## config.mk

```make
export PLATFORM = asap7
export DESIGN_NAME = pgm_sched
export DESIGN_NICKNAME = d
export VERILOG_FILES = /design/src/rtl/pgm_sched.sv
export SDC_FILE = /design/constraint.sdc
export NUM_CORES = 1
export LEC_CHECK = 0
export BUFFER_PORTS_ARGS = -buffer_cell BUFx4_ASAP7_75t_R
export CORE_ASPECT_RATIO = 0.5
export CORE_MARGIN = 1
export CORE_UTILIZATION = 51
export CORNER = TC
export CTS_BUF_LIST = BUFx16f_ASAP7_75t_R
export DETAILED_ROUTE_END_ITERATION = 10
export GPL_TIMING_DRIVEN = 0
export HOLD_SLACK_MARGIN = 3.0
export PLACE_DENSITY_LB_ADDON = 0.25
export SLEW_MARGIN = 10
export SYNTH_ARGS = -nofsm -noshare
export SYNTH_HDL_FRONTEND = slang
export SYNTH_SLANG_ARGS = --single-unit
```

## constraint.sdc

```tcl
# times in ps, capacitances in fF
create_clock -name clk -period 470 [get_ports clk]
set_input_delay 94 -clock clk [delete_from_list [all_inputs] [get_ports clk]]
set_output_delay 94 -clock clk [all_outputs]
set_load 2 [all_outputs]
```

## src/rtl/pgm_sched.sv

```systemverilog
// pgm_sched: packet generator scheduler.
// Reads a packet template of L lines (L = LEN, 0 meaning 128) from a RAM,
// forwards each line downstream, marks the last line valid and repeats the
// packet COUNT times (0 = until aborted) with GAP idle cycles between packets.
//
// Ports:
//   clk, rst_n                      clock, async active-low reset
//   cfg_wr/cfg_addr/cfg_wdata       config writes: 0=LEN 1=COUNT 2=GAP 3=CTRL
//                                   CTRL bit0 = START (IDLE only), bit1 = ABORT
//   rd2ram_rd/rd2ram_addr           template RAM read request
//   ram2rd_rdata                    RAM data, valid one cycle after the read
//   out_data/out_data_wr            generated line and its strobe
//   out_valid/out_valid_wr          end-of-packet flag and its strobe
//   in_alf                          downstream almost-full, checked before a packet
//   sent_start_flag                 run active
//   sent_finish_flag                one-cycle pulse at run end
//   sent_cnt                        packets sent in current/last run
//
// state | meaning
// IDLE  | configurable, waiting for START
// WAIT  | waiting for in_alf low before the next packet
// READ  | one template line read per cycle
// GAP   | inter-packet idle time, also drains the last RAM read
// DONE  | one-cycle finish pulse, back to IDLE
module pgm_sched (
   input  logic         clk,
   input  logic         rst_n,
   input  logic         cfg_wr,
   input  logic [1:0]   cfg_addr,
   input  logic [31:0]  cfg_wdata,
   output logic         rd2ram_rd,
   output logic [6:0]   rd2ram_addr,
   input  logic [143:0] ram2rd_rdata,
   output logic [133:0] out_data,
   output logic         out_data_wr,
   output logic         out_valid,
   output logic         out_valid_wr,
   input  logic         in_alf,
   output logic         sent_start_flag,
   output logic         sent_finish_flag,
   output logic [31:0]  sent_cnt
);

   typedef enum logic [2:0] {
      ST_IDLE,
      ST_WAIT,
      ST_READ,
      ST_GAP,
      ST_DONE
   } state_e;

   state_e      state_q, state_d;
   logic [6:0]  len_q, len_d;
   logic [31:0] count_q, count_d;
   logic [15:0] gap_q, gap_d;
   logic        abort_q, abort_d;
   logic [6:0]  addr_q, addr_d;
   logic [15:0] gap_cnt_q, gap_cnt_d;
   logic [31:0] sent_cnt_q, sent_cnt_d;
   logic        dwr_q;
   logic        last_q;

   logic        wr_ctrl;
   logic        is_last;
   logic [15:0] gap_load;
   logic        unused_rdata_hi;

   assign wr_ctrl  = cfg_wr && (cfg_addr == 2'd3);
   // len_q - 1 wraps to 127 when LEN=0, giving the 128-line packet.
   assign is_last  = (addr_q == len_q - 7'd1);
   // GAP of 0 still takes one cycle so the last RAM read can drain.
   assign gap_load = (gap_q == 16'd0) ? 16'd0 : gap_q - 16'd1;
   assign unused_rdata_hi = ^ram2rd_rdata[143:134];

   always_comb begin
      state_d    = state_q;
      len_d      = len_q;
      count_d    = count_q;
      gap_d      = gap_q;
      abort_d    = abort_q;
      addr_d     = addr_q;
      gap_cnt_d  = gap_cnt_q;
      sent_cnt_d = sent_cnt_q;

      case (state_q)
         ST_IDLE: begin
            if (cfg_wr) begin
               case (cfg_addr)
                  2'd0: len_d   = cfg_wdata[6:0];
                  2'd1: count_d = cfg_wdata;
                  2'd2: gap_d   = cfg_wdata[15:0];
                  default: begin
                     if (cfg_wdata[0]) begin
                        state_d    = ST_WAIT;
                        sent_cnt_d = 32'd0;
                     end
                  end
               endcase
            end
         end
         ST_WAIT: begin
            if (abort_q) begin
               state_d = ST_DONE;
            end else if (!in_alf) begin
               state_d = ST_READ;
               addr_d  = 7'd0;
            end
         end
         ST_READ: begin
            if (is_last) begin
               state_d    = ST_GAP;
               addr_d     = 7'd0;
               gap_cnt_d  = gap_load;
               sent_cnt_d = sent_cnt_q + 32'd1;
            end else begin
               addr_d = addr_q + 7'd1;
            end
         end
         ST_GAP: begin
            if (gap_cnt_q == 16'd0) begin
               if (abort_q || ((count_q != 32'd0) && (sent_cnt_q == count_q))) begin
                  state_d = ST_DONE;
               end else begin
                  state_d = ST_WAIT;
               end
            end else begin
               gap_cnt_d = gap_cnt_q - 16'd1;
            end
         end
         ST_DONE: begin
            abort_d = 1'b0;
            state_d = ST_IDLE;
         end
         default: state_d = ST_IDLE;
      endcase

      // ABORT only latches during an active run; DONE clears it instead.
      if (wr_ctrl && cfg_wdata[1] &&
          (state_q == ST_WAIT || state_q == ST_READ || state_q == ST_GAP)) begin
         abort_d = 1'b1;
      end
   end

   always_ff @(posedge clk or negedge rst_n) begin
      if (!rst_n) begin
         state_q    <= ST_IDLE;
         len_q      <= 7'd0;
         count_q    <= 32'd0;
         gap_q      <= 16'd0;
         abort_q    <= 1'b0;
         addr_q     <= 7'd0;
         gap_cnt_q  <= 16'd0;
         sent_cnt_q <= 32'd0;
         dwr_q      <= 1'b0;
         last_q     <= 1'b0;
      end else begin
         state_q    <= state_d;
         len_q      <= len_d;
         count_q    <= count_d;
         gap_q      <= gap_d;
         abort_q    <= abort_d;
         addr_q     <= addr_d;
         gap_cnt_q  <= gap_cnt_d;
         sent_cnt_q <= sent_cnt_d;
         dwr_q      <= (state_q == ST_READ);
         last_q     <= (state_q == ST_READ) && is_last;
      end
   end

   assign rd2ram_rd        = (state_q == ST_READ);
   assign rd2ram_addr      = addr_q;
   // RAM data arrives combinationally one cycle after the read; gating keeps
   // out_data at zero outside the strobe and during reset.
   assign out_data         = dwr_q ? ram2rd_rdata[133:0] : 134'd0;
   assign out_data_wr      = dwr_q;
   assign out_valid        = last_q;
   assign out_valid_wr     = last_q;
   assign sent_start_flag  = (state_q == ST_WAIT) || (state_q == ST_READ) || (state_q == ST_GAP);
   assign sent_finish_flag = (state_q == ST_DONE);
   assign sent_cnt         = sent_cnt_q;

endmodule

```

* After elaboration in Yosys (flattened, before gate mapping)
Cells that the tools add are included.
** Storage, ports and cells
- Register bits :: 116
- Input bits :: 182
- Output and inout bits :: 179
- Word-level logic and storage cells :: 83
** Operators by class
- $add $sub $neg :: 5
- Eq/ne operators :: 18
- Muxes and demuxes :: 25
- Reduce and logical (&&, ||, !) cells :: 25
** Operator list (number)
- 2-to-1 mux 134 bit :: 1
- 2-to-1 mux 32 bit :: 4
- one-hot mux 32 bit (2 select lines) :: 1
- 2-to-1 mux 16 bit :: 3
- adder 32 x 1 -> 32 bit (second input constant) :: 1
- equality test 32 bit :: 1
- zero test 16 bit :: 2
- one-hot mux 16 bit (2 select lines) :: 1
- nonzero test 32 bit :: 1
- subtractor 16 x 1 -> 16 bit (second input constant) :: 2
- 2-to-1 mux 3 bit :: 8
- 2-to-1 mux 7 bit :: 3
- AND reduction 3 bit :: 5
- inequality test 2 bit (second input constant) :: 7
- one-hot mux 7 bit (2 select lines) :: 1
- one-hot mux 3 bit (4 select lines) :: 1
- nonzero test 2 bit :: 4
- adder 7 x 1 -> 7 bit (second input constant) :: 1
- equality test 7 bit :: 1
- subtractor 7 x 1 -> 7 bit (second input constant) :: 1
- equality test 3 x 2 -> 1 bit (second input constant) :: 2
- AND reduction 6 bit :: 1
- logical AND 1 bit :: 5
- AND reduction 5 bit :: 1
- other kinds (11) :: 15

* Longest topological paths before layout
Gate-level depths: netlist of the first run.
- Word-level depth :: 6
- Mapped depth :: 9
- Depth with buffers taken out :: 6

* Worst setup path after synthesis of the first run
OpenSTA, ideal clock, no wires.
- Kind :: reg2reg
- Start point :: reg sent_cnt_q[3], in the netlist sent_cnt[3]
- End point :: reg sent_cnt_q[23], in the netlist sent_cnt[23]
- Setup time :: 24.3 ps
- Data arrival time :: 343.1 ps
- Data required time :: 445.7 ps
- Slack :: 102.6 ps
- Stages on the path, launching flop included :: 8
- Buffers on the path :: 1
- Period minus slack after synthesis :: 367.4 ps
- Path through :: DFFASRHQNx1 > OR5x1 > OR5x1 > OR4x1 > BUFx2 > OR3x1 > OR3x1 > OAI21x1
** Between the ends
- Word-level cells in the longest chain between the ends :: 3
** Ends and longest elaborated chain
- start: declaration :: line 59 : logic [31:0] sent_cnt_q, sent_cnt_d;
- start signal: assignment :: line 164 : sent_cnt_q <= sent_cnt_d;
- adder 32 x 1 -> 32 bit :: line 114 : sent_cnt_d = sent_cnt_q + 32'd1;
- 2-to-1 mux 32 bit :: line 110 : if (is_last) begin
- one-hot mux 32 bit (2 select lines) :: line 85 : case (state_q)
No other way between the ends. The select of a mux whose other input is x is not followed.
A chain may end at the register's enable or synchronous reset.

* Worst setup path after layout of the first run
- Start point :: reg state_q[0]
- End point :: out rd2ram_rd
** Between the ends
- Word-level cells in the longest chain between the ends :: 1
** Ends and longest elaborated chain
- start: declaration :: line 52 : state_e state_q, state_d;
- start signal: assignment :: line 157 : state_q <= state_d;
- equality test 3 x 2 -> 1 bit :: line 170 : assign rd2ram_rd = (state_q == ST_READ);
- end: declaration :: line 31 : output logic rd2ram_rd,
No other way between the ends.

==> results of run 1 <==
[metrics by stage]
step,power (mW),std cells,util [%],area [um2]
4_1_cts,2.11,1464,73.8,166
2_1_floorplan,1.36,1006,-,122
3_3_place_gp,1.69,1434,71.0,160
6_report,2.12,1467,74.3,167
3_5_place_dp,1.71,1434,71.0,160
5_1_grt,2.18,1467,74.3,167
[state kept, by name (all words and copies together), names as in the netlist]
name,flops
rd2ram_addr,7
state_q,3
gap_cnt_q,16
gap_q,16
len_q,7
count_q,32
out_valid,1
abort_q,1
sent_cnt,32
out_data_wr,1
[layout by cell type (no fill, tap or decap), types with 4 or more instances in the layout]
cell type	instances
OA21x2	16
OR4x1	23
AND3x1	27
AO21x1	114
BUFx4	350
NOR2x1	100
AND2x2	142
NOR3x1	7
AO221x1	7
BUFx2	55
AND4x1	23
INVx1	76
XOR2x2	28
AO32x1	17
AOI21x1	8
AND5x1	19
AO22x1	12
AOI22x1	5
OR3x1	33
INVx2	9
OAI22x1	4
OR2x2	11
OR5x1	6
XNOR2x2	16
NAND2x1	10
TIEHIx1	116
DFFASRHQNx1	116
BUFx16f	19
[worst max path at each step]
stage	startpoint	endpoint	slack, ps	depth (start not counted)
floorplan	sent_cnt[3]	sent_cnt[23]	103	7
global placement	state_q[2]	rd2ram_rd	65	7
detailed placement	state_q[0]	rd2ram_rd	63	7
CTS	state_q[0]	rd2ram_rd	18	7
global route	state_q[0]	rd2ram_rd	4	7
finish	state_q[0]	rd2ram_rd	16	7
[worst max-delay path: cells and delay by family, from the launching register on]
family / cells / cell delay (ps)
flip-flops: 1 / 53
buffers and inverters: 5 / 174
AND/OR/NAND/NOR: 2 / 69
[final cells by class]
type / count / area [um2] / share of cell area (%)
Timing Repair Buffer: 353 / 36.8 / 22.1
Sequential cell: 116 / 44.0 / 26.4
Multi-Input combinational cell: 644 / 65.1 / 39.0
Tie cell: 116 / 5.07 / 3.04
Buffer: 57 / 4.24 / 2.54
Inverter: 73 / 3.19 / 1.91
Clock buffer: 17 / 5.45 / 3.27
Tap cell: 78 / 2.27 / 1.36
Clock inverter: 13 / 0.729 / 0.437
[per-layer routing]
metal  part of all wire, %  vias up
M1                       -     3923
M7                   0.077        -
M6                       0        2
M5                      10        2
M3                      43     1186
M2                      30     5693
M4                      16      323
[power groups by stage]
| stage | registers (mW) | logic (mW) | clock network, mW |
|---|---|---|---|
| global placement | 0.574 | 1.12 | 0 |
| global route | 0.587 | 1.19 | 0.402 |
| CTS | 0.575 | 1.14 | 0.390 |
| floorplan | 0.549 | 0.814 | 0 |
| detailed placement | 0.578 | 1.14 | 0 |
| finish | 0.580 | 1.15 | 0.390 |
[logic make-up after synthesis]
| group | after synthesis | share of synthesized area (%) |
|---|---|---|
| and+or+nand+nor | 403 | 32.0 |
| AOI/OAI and AO/OA | 197 | 17.8 |
| buffers and inverters | 130 | 6.38 |
| DFF | 116 | 37.7 |
| xor gates and xnor gates | 44 | 6.06 |
| other | 1 | 0.0375 |
==> results by group, run 1 <==
Run status
  • Status: complete, no violations

Place
  • HPWL after DPL: 3220 um
  • Post-place setup slack: 62.7 ps
  • RePlAce Congestion: 0.637
  • # port buffers: 350

Worst setup path
  • Cell depth of the worst flop-to-flop path: 8
  • Critical Path Fanout Max: 11
  • FF-to-FF End: gap_cnt_q[4]
  • CP max-delay cell: DFFASRHQNx1
  • Critical path type: register to output port
  • Worst Path Required: 376 ps
  • Reg2reg start: gap_cnt_q[0]
  • R2r setup slk: 54 ps
  • CP Launch Type: register
  • Arr. time, crit path: 360 ps
  • Crit path cell chain: BUFx2 -> AND2x2 -> NAND2x2 -> INVx1 -> BUFx2 -> BUFx2 -> BUFx4
  • CP peak stage delay: 53 ps
  • Crit path top cell by count: BUFx2
  • Critical Path End Type: output port

Power
  • Peak VDD IR: 5.86 mV
  • Sequential Power Share: 27.3%
  • Clock power share: 18.4%
  • Cell Int Power: 1.31 mW
  • PwrDens: 12700 nW/um2
  • Sw Ratio: 38.4%
  • Leak: 152 nW
  • Sw Pwr: 0.814 mW
  • Combinational Power Share: 54.3%

Hold path
  • Tightest Hold Check Type: input port to asynchronous set/reset pin

STA
  • Hold Violations, Final: 0
  • Hold_ws: 32.0 ps
  • Max frequency: 2200 MHz
  • Tmin final: 454 ps
  • Final setup viols: 0
  • Final Max Slew Viols: 0
  • RSZ-0062 raised after global routing: false
  • Setup TNS: 0 ps
  • Final clock skew: 7.38 ps
  • Slew @ Worst Pin: 76.2 ps
  • Final worst slack: 16.0 ps
  • Final period util: 96.6%
  • Relative slew slack: 76.2%

CTS
  • Reg clk slew, reported paths: 11 ps
  • TritonCTS Buffers: 17
  • CTS root buf: BUFx16f
  • Post-CTS Hold Fix Bufs: 0
  • Post_cts resized: 1
  • H-tree depth: 4
  • CTS Sinks: 116
  • Worst-Skew Late Latency: 61 ps
  • Post-CTS setup buffer count: 0
  • CTS tree: done
  • Clk buf depth: 2

Drt
  • Routed WL: 3910 um
  • Drt first pass iters: 4
  • M2 wire length: 1170 um
  • M3 wire length: 1690 um
  • Drt initial violations: 360
  • Vias per cell: 7.59
  • Via count: 11.1k
  • Remaining DRCs: 0
  • M4 WL: 637 um
  • Wirelength per Cell: 2.66 um
  • Antenna Nets Post-Route: 0

Final layout
  • Share of cells above drive strength 1: 47.5%
  • # fillers: 1170
  • # nets final: 1560
  • Antenna diodes: 0
  • Layout area overhead: 43.2%

Global route
  • Vias in the first global route: 10.2k
  • First-pass GRT wire length: 5770 um
  • M4 Usage GRT: 6.94%
  • GRT busiest layer: M2
  • M2 GRT Util: 32.5%
  • Total gr overflow: 0
  • GRT M3 Usage: 28.2%
  • Largest net degree at the start of global routing: 117
  • Total track usage: 15.6%

Die
  • # rows: 39
  • Die area: 297 um2
  • Core footprint: 225 um2
  • Die width: 23.4 um
  • Chip Height: 12.7 um
  • Starting density of the core: 51.9%
  • Ports: 361

Synth
  • Syn. warnings: 1
  • Top-count cell post-synth: AND2x2
  • Netlist Area Pre-Place: 117 um2
  • Synth Flop Type: DFFASRHQNx1
  • Post-synthesis register bit count: 116
  • Yosys top cell area share: 37.7%
  • Post-Synthesis Cells: 891
  • Post-synth top area cell: DFFASRHQNx1
  • Syn avg cell area: 0.131 um2
  • Seq/Total Area, Yosys: 37.7%
  • Async SR Flop Fraction: 100%
  • Commonest cells post-synth: AND2x2, DFFASRHQNx1, AO21x1
  • Cell variety after synth: 35
  • Area contributors post-synth: DFFASRHQNx1, AND2x2, AO21x1

Flow run
  • Max_cap viols: 0
Power figures use the tool's default switching activity.
==> inputs of run 2 (changes only) <==
--- a/config.mk
+++ b/config.mk
@@ -5,13 +5,13 @@
 export SDC_FILE = /design/constraint.sdc
 export NUM_CORES = 1
 export LEC_CHECK = 0
-export BUFFER_PORTS_ARGS = -buffer_cell BUFx4_ASAP7_75t_R
 export CORE_ASPECT_RATIO = 0.5
 export CORE_MARGIN = 1
-export CORE_UTILIZATION = 51
+export CORE_UTILIZATION = 52
 export CORNER = TC
 export CTS_BUF_LIST = BUFx16f_ASAP7_75t_R
 export DETAILED_ROUTE_END_ITERATION = 10
+export DONT_BUFFER_PORTS = 1
 export GPL_TIMING_DRIVEN = 0
 export HOLD_SLACK_MARGIN = 3.0
 export PLACE_DENSITY_LB_ADDON = 0.25
==> run 2 against run 1 <==
First-iteration DRC count fell by 36%. Sequential share of layout area rose by 7.4 points. Via count fell by 15%. Combinational power fell by 20%. Final cell count fell by 24%. Non-clock buffer count fell by 353. Critical path type unchanged. Critical endpoint unchanged.
==> results by group, run 2 (same netlist as run 1, synthesis figures left out) <==
Drt
  • Antenna Nets Post-Route: 0 (unchanged)
  • Vias per cell: 8.53 (was 7.59)
  • Wirelength per Cell: 3.30 um (was 2.66 um)
  • Drt first pass iters: 4 (unchanged)
  • Via count: 9497 (was 11.1k)
  • M2 wire length: 1110 um (was 1170 um)
  • Routed WL: 3670 um (was 3910 um)
  • Drt initial violations: 231 (was 360)
  • Remaining DRCs: 0 (unchanged)
  • M4 WL: 717 um (was 637 um)
  • M3 wire length: 1370 um (was 1690 um)

Final layout
  • Share of cells above drive strength 1: 29.7% (was 47.5%)
  • Commonest cells after routing, fill and taps aside: AND2x2, DFFASRHQNx1, TIEHIx1 (was BUFx4, AND2x2, DFFASRHQNx1, TIEHIx1, AO21x1)
  • Antenna diodes: 0 (unchanged)
  • Most common cell after layout, fill and taps aside: AND2x2 (was BUFx4)
  • Layout area overhead: 11.7% (was 43.2%)
  • # nets final: 1207 (was 1560)
  • Core Util, Final: 60.1% (was 74.3%)

CTS
  • H-tree depth: 4 (unchanged)
  • Clk buf depth: 2 (unchanged)
  • CTS Sinks: 116 (unchanged)
  • Post-CTS Hold Fix Bufs: 0 (unchanged)
  • Worst-Skew Late Latency: 62 ps (was 61 ps)
  • Reg clk slew, reported paths: 11 ps (about the same)
  • Post_cts resized: 0 (was 1)
  • CTS tree: done (unchanged)
  • Post-CTS setup buffer count: 0 (unchanged)
  • CTS root buf: BUFx16f (unchanged)
  • TritonCTS Buffers: 17 (unchanged)

Power
  • Sw Pwr: 0.775 mW (was 0.814 mW)
  • Cell Int Power: 1.13 mW (was 1.31 mW)
  • Sequential Power Share: 30.4% (was 27.3%)
  • Leak: 95.1 nW (was 152 nW)
  • Peak VDD IR: 4.88 mV (was 5.86 mV)
  • Clock power share: 21.1% (was 18.4%)
  • Sw Ratio: 40.7% (was 38.4%)
  • PwrDens: 14600 nW/um2 (was 12700 nW/um2)
  • Combinational Power Share: 48.5% (was 54.3%)
  • Pwr Total: 1.90 mW (was 2.12 mW)

Worst setup path
  • FF-to-FF End: gap_cnt_q[6] (was gap_cnt_q[4])
  • Cell depth of the worst flop-to-flop path: 8 (unchanged)
  • R2r setup slk: 56 ps (was 54 ps)
  • CP Launch Type: register (unchanged)
  • CP max-delay cell: DFFASRHQNx1 (unchanged)
  • Worst Setup EP: rd2ram_rd (unchanged)
  • Critical Path Fanout Max: 11 (unchanged)
  • Critical path type: register to output port (unchanged)
  • CP peak stage delay: 53 ps (about the same)
  • Crit path top cell by count: BUFx2 (unchanged)
  • CP Launch Point: state_q[2] (was state_q[0])
  • Arr. time, crit path: 345 ps (was 360 ps)
  • Worst Path Required: 376 ps (about the same)
  • Worst path bufs/invs: 4 (was 5)
  • Reg2reg start: gap_cnt_q[0] (unchanged)
  • Worst path depth: 6 (was 7)
  • Critical Path End Type: output port (unchanged)
  • Delay-heaviest family, CP: buffers and inverters (unchanged)
  • Crit path cell chain: BUFx2 -> AND2x2 -> NAND2x1 -> INVx1 -> BUFx2 -> BUFx2 (was BUFx2 -> AND2x2 -> NAND2x2 -> INVx1 -> BUFx2 -> BUFx2 -> BUFx4)

Global route
  • Vias in the first global route: 8457 (was 10.2k)
  • Largest net degree at the start of global routing: 117 (unchanged)
  • Total gr overflow: 0 (unchanged)
  • Total track usage: 14.7% (was 15.6%)
  • First-pass GRT wire length: 5230 um (was 5770 um)

STA
  • Max frequency: 2280 MHz (was 2200 MHz)
  • RSZ-0062 raised after global routing: false (unchanged)
  • Final period util: 93.4% (was 96.6%)
  • Final worst slack: 31.2 ps (was 16.0 ps)
  • Hold Violations, Final: 0 (unchanged)
  • Relative slew slack: 68.3% (was 76.2%)
  • Final Max Slew Viols: 0 (unchanged)
  • Final clock skew: 7.00 ps (was 7.38 ps)
  • Tmin final: 439 ps (was 454 ps)
  • Final setup viols: 0 (unchanged)
  • Slew @ Worst Pin: 101 ps (was 76.2 ps)
  • Setup TNS: 0 ps (unchanged)

Place
  • Post-place setup slack: 63.0 ps (was 62.7 ps)
  • HPWL after DPL: 2970 um (was 3220 um)
  • # port buffers: 0 (was 350)
  • RePlAce Congestion: 0.724 (was 0.637)

Run status
  • Status: complete, no violations (unchanged)

Die
  • Chip Height: 12.6 um (was 12.7 um)
  • Starting density of the core: 53.8% (was 51.9%)
  • # rows: 38 (was 39)
  • Die area: 292 um2 (was 297 um2)
  • Die width: 23.2 um (was 23.4 um)
  • Core footprint: 217 um2 (was 225 um2)
  • Ports: 361 (unchanged)

Flow run
  • Max_cap viols: 0 (unchanged)

Hold path
  • Tightest Hold Check Type: input port to asynchronous set/reset pin (unchanged)
## run 2: changes by cell type in the layout (fill, tap and decap cells not counted), sizes merged
cell,change
INV,+2
BUF,-353
## run 2: worst min path at each step
stage	startpoint	end	slack, ps
floorplan	gap_cnt_q[14]	gap_cnt_q[14]	58
global placement	gap_cnt_q[14]	gap_cnt_q[14]	62
detailed placement	gap_cnt_q[14]	gap_cnt_q[14]	62
CTS	rst_n	count_q[21]	4
global route	rst_n	count_q[21]	8
finish	rst_n	count_q[21]	9
## run 2: final cells by class
| cell class | count | area, um2 |
|---|---|---|
| flip-flops and latches | 116 | 44.0 |
| plain buffers | 57 | 4.24 |
| fillers | 1146 | 86.5 |
| tie cells | 116 | 5.07 |
| multi-input cells | 644 | 65.1 |
| clock inverters | 15 | 0.948 |
| clock buffers | 17 | 5.45 |
| well taps | 76 | 2.22 |
| inverters | 73 | 3.19 |
## run 2: worst register-to-register path: cells and delay by family, from the launching register on
kind	cells	stage delay, ps
AND/OR/NAND/NOR	3	157
flip-flops	1	76
AO/OA/AOI/OAI	3	77
buffers and inverters	2	84
## run 2: through the flow
stage / cell area [um2] / std cells / hold WS (ps)
2_1_floorplan: 122 / 1006 / 58.1
3_3_place_gp: 124 / 1082 / 61.9
3_5_place_dp: 124 / 1082 / 61.8
4_1_cts: 130 / 1114 / 3.58
5_1_grt: 130 / 1114 / 8.23
6_report: 130 / 1114 / 9.45
## run 2: metal layers
layer	vias up	global-route usage, %
M2	4943	30.0
M7	-	0
M1	3219	-
M5	16	11.2
M6	10	0.675
M3	1028	22.5
M4	281	10.5
## run 2: power by group through the flow
stage	Clock (mW)	Sequential, mW	Combinational [mW]
floorplan	0	0.549	0.814
global placement	0	0.576	0.901
detailed placement	0	0.577	0.914
CTS	0.403	0.575	0.917
global route	0.414	0.587	0.959
finish	0.402	0.580	0.923
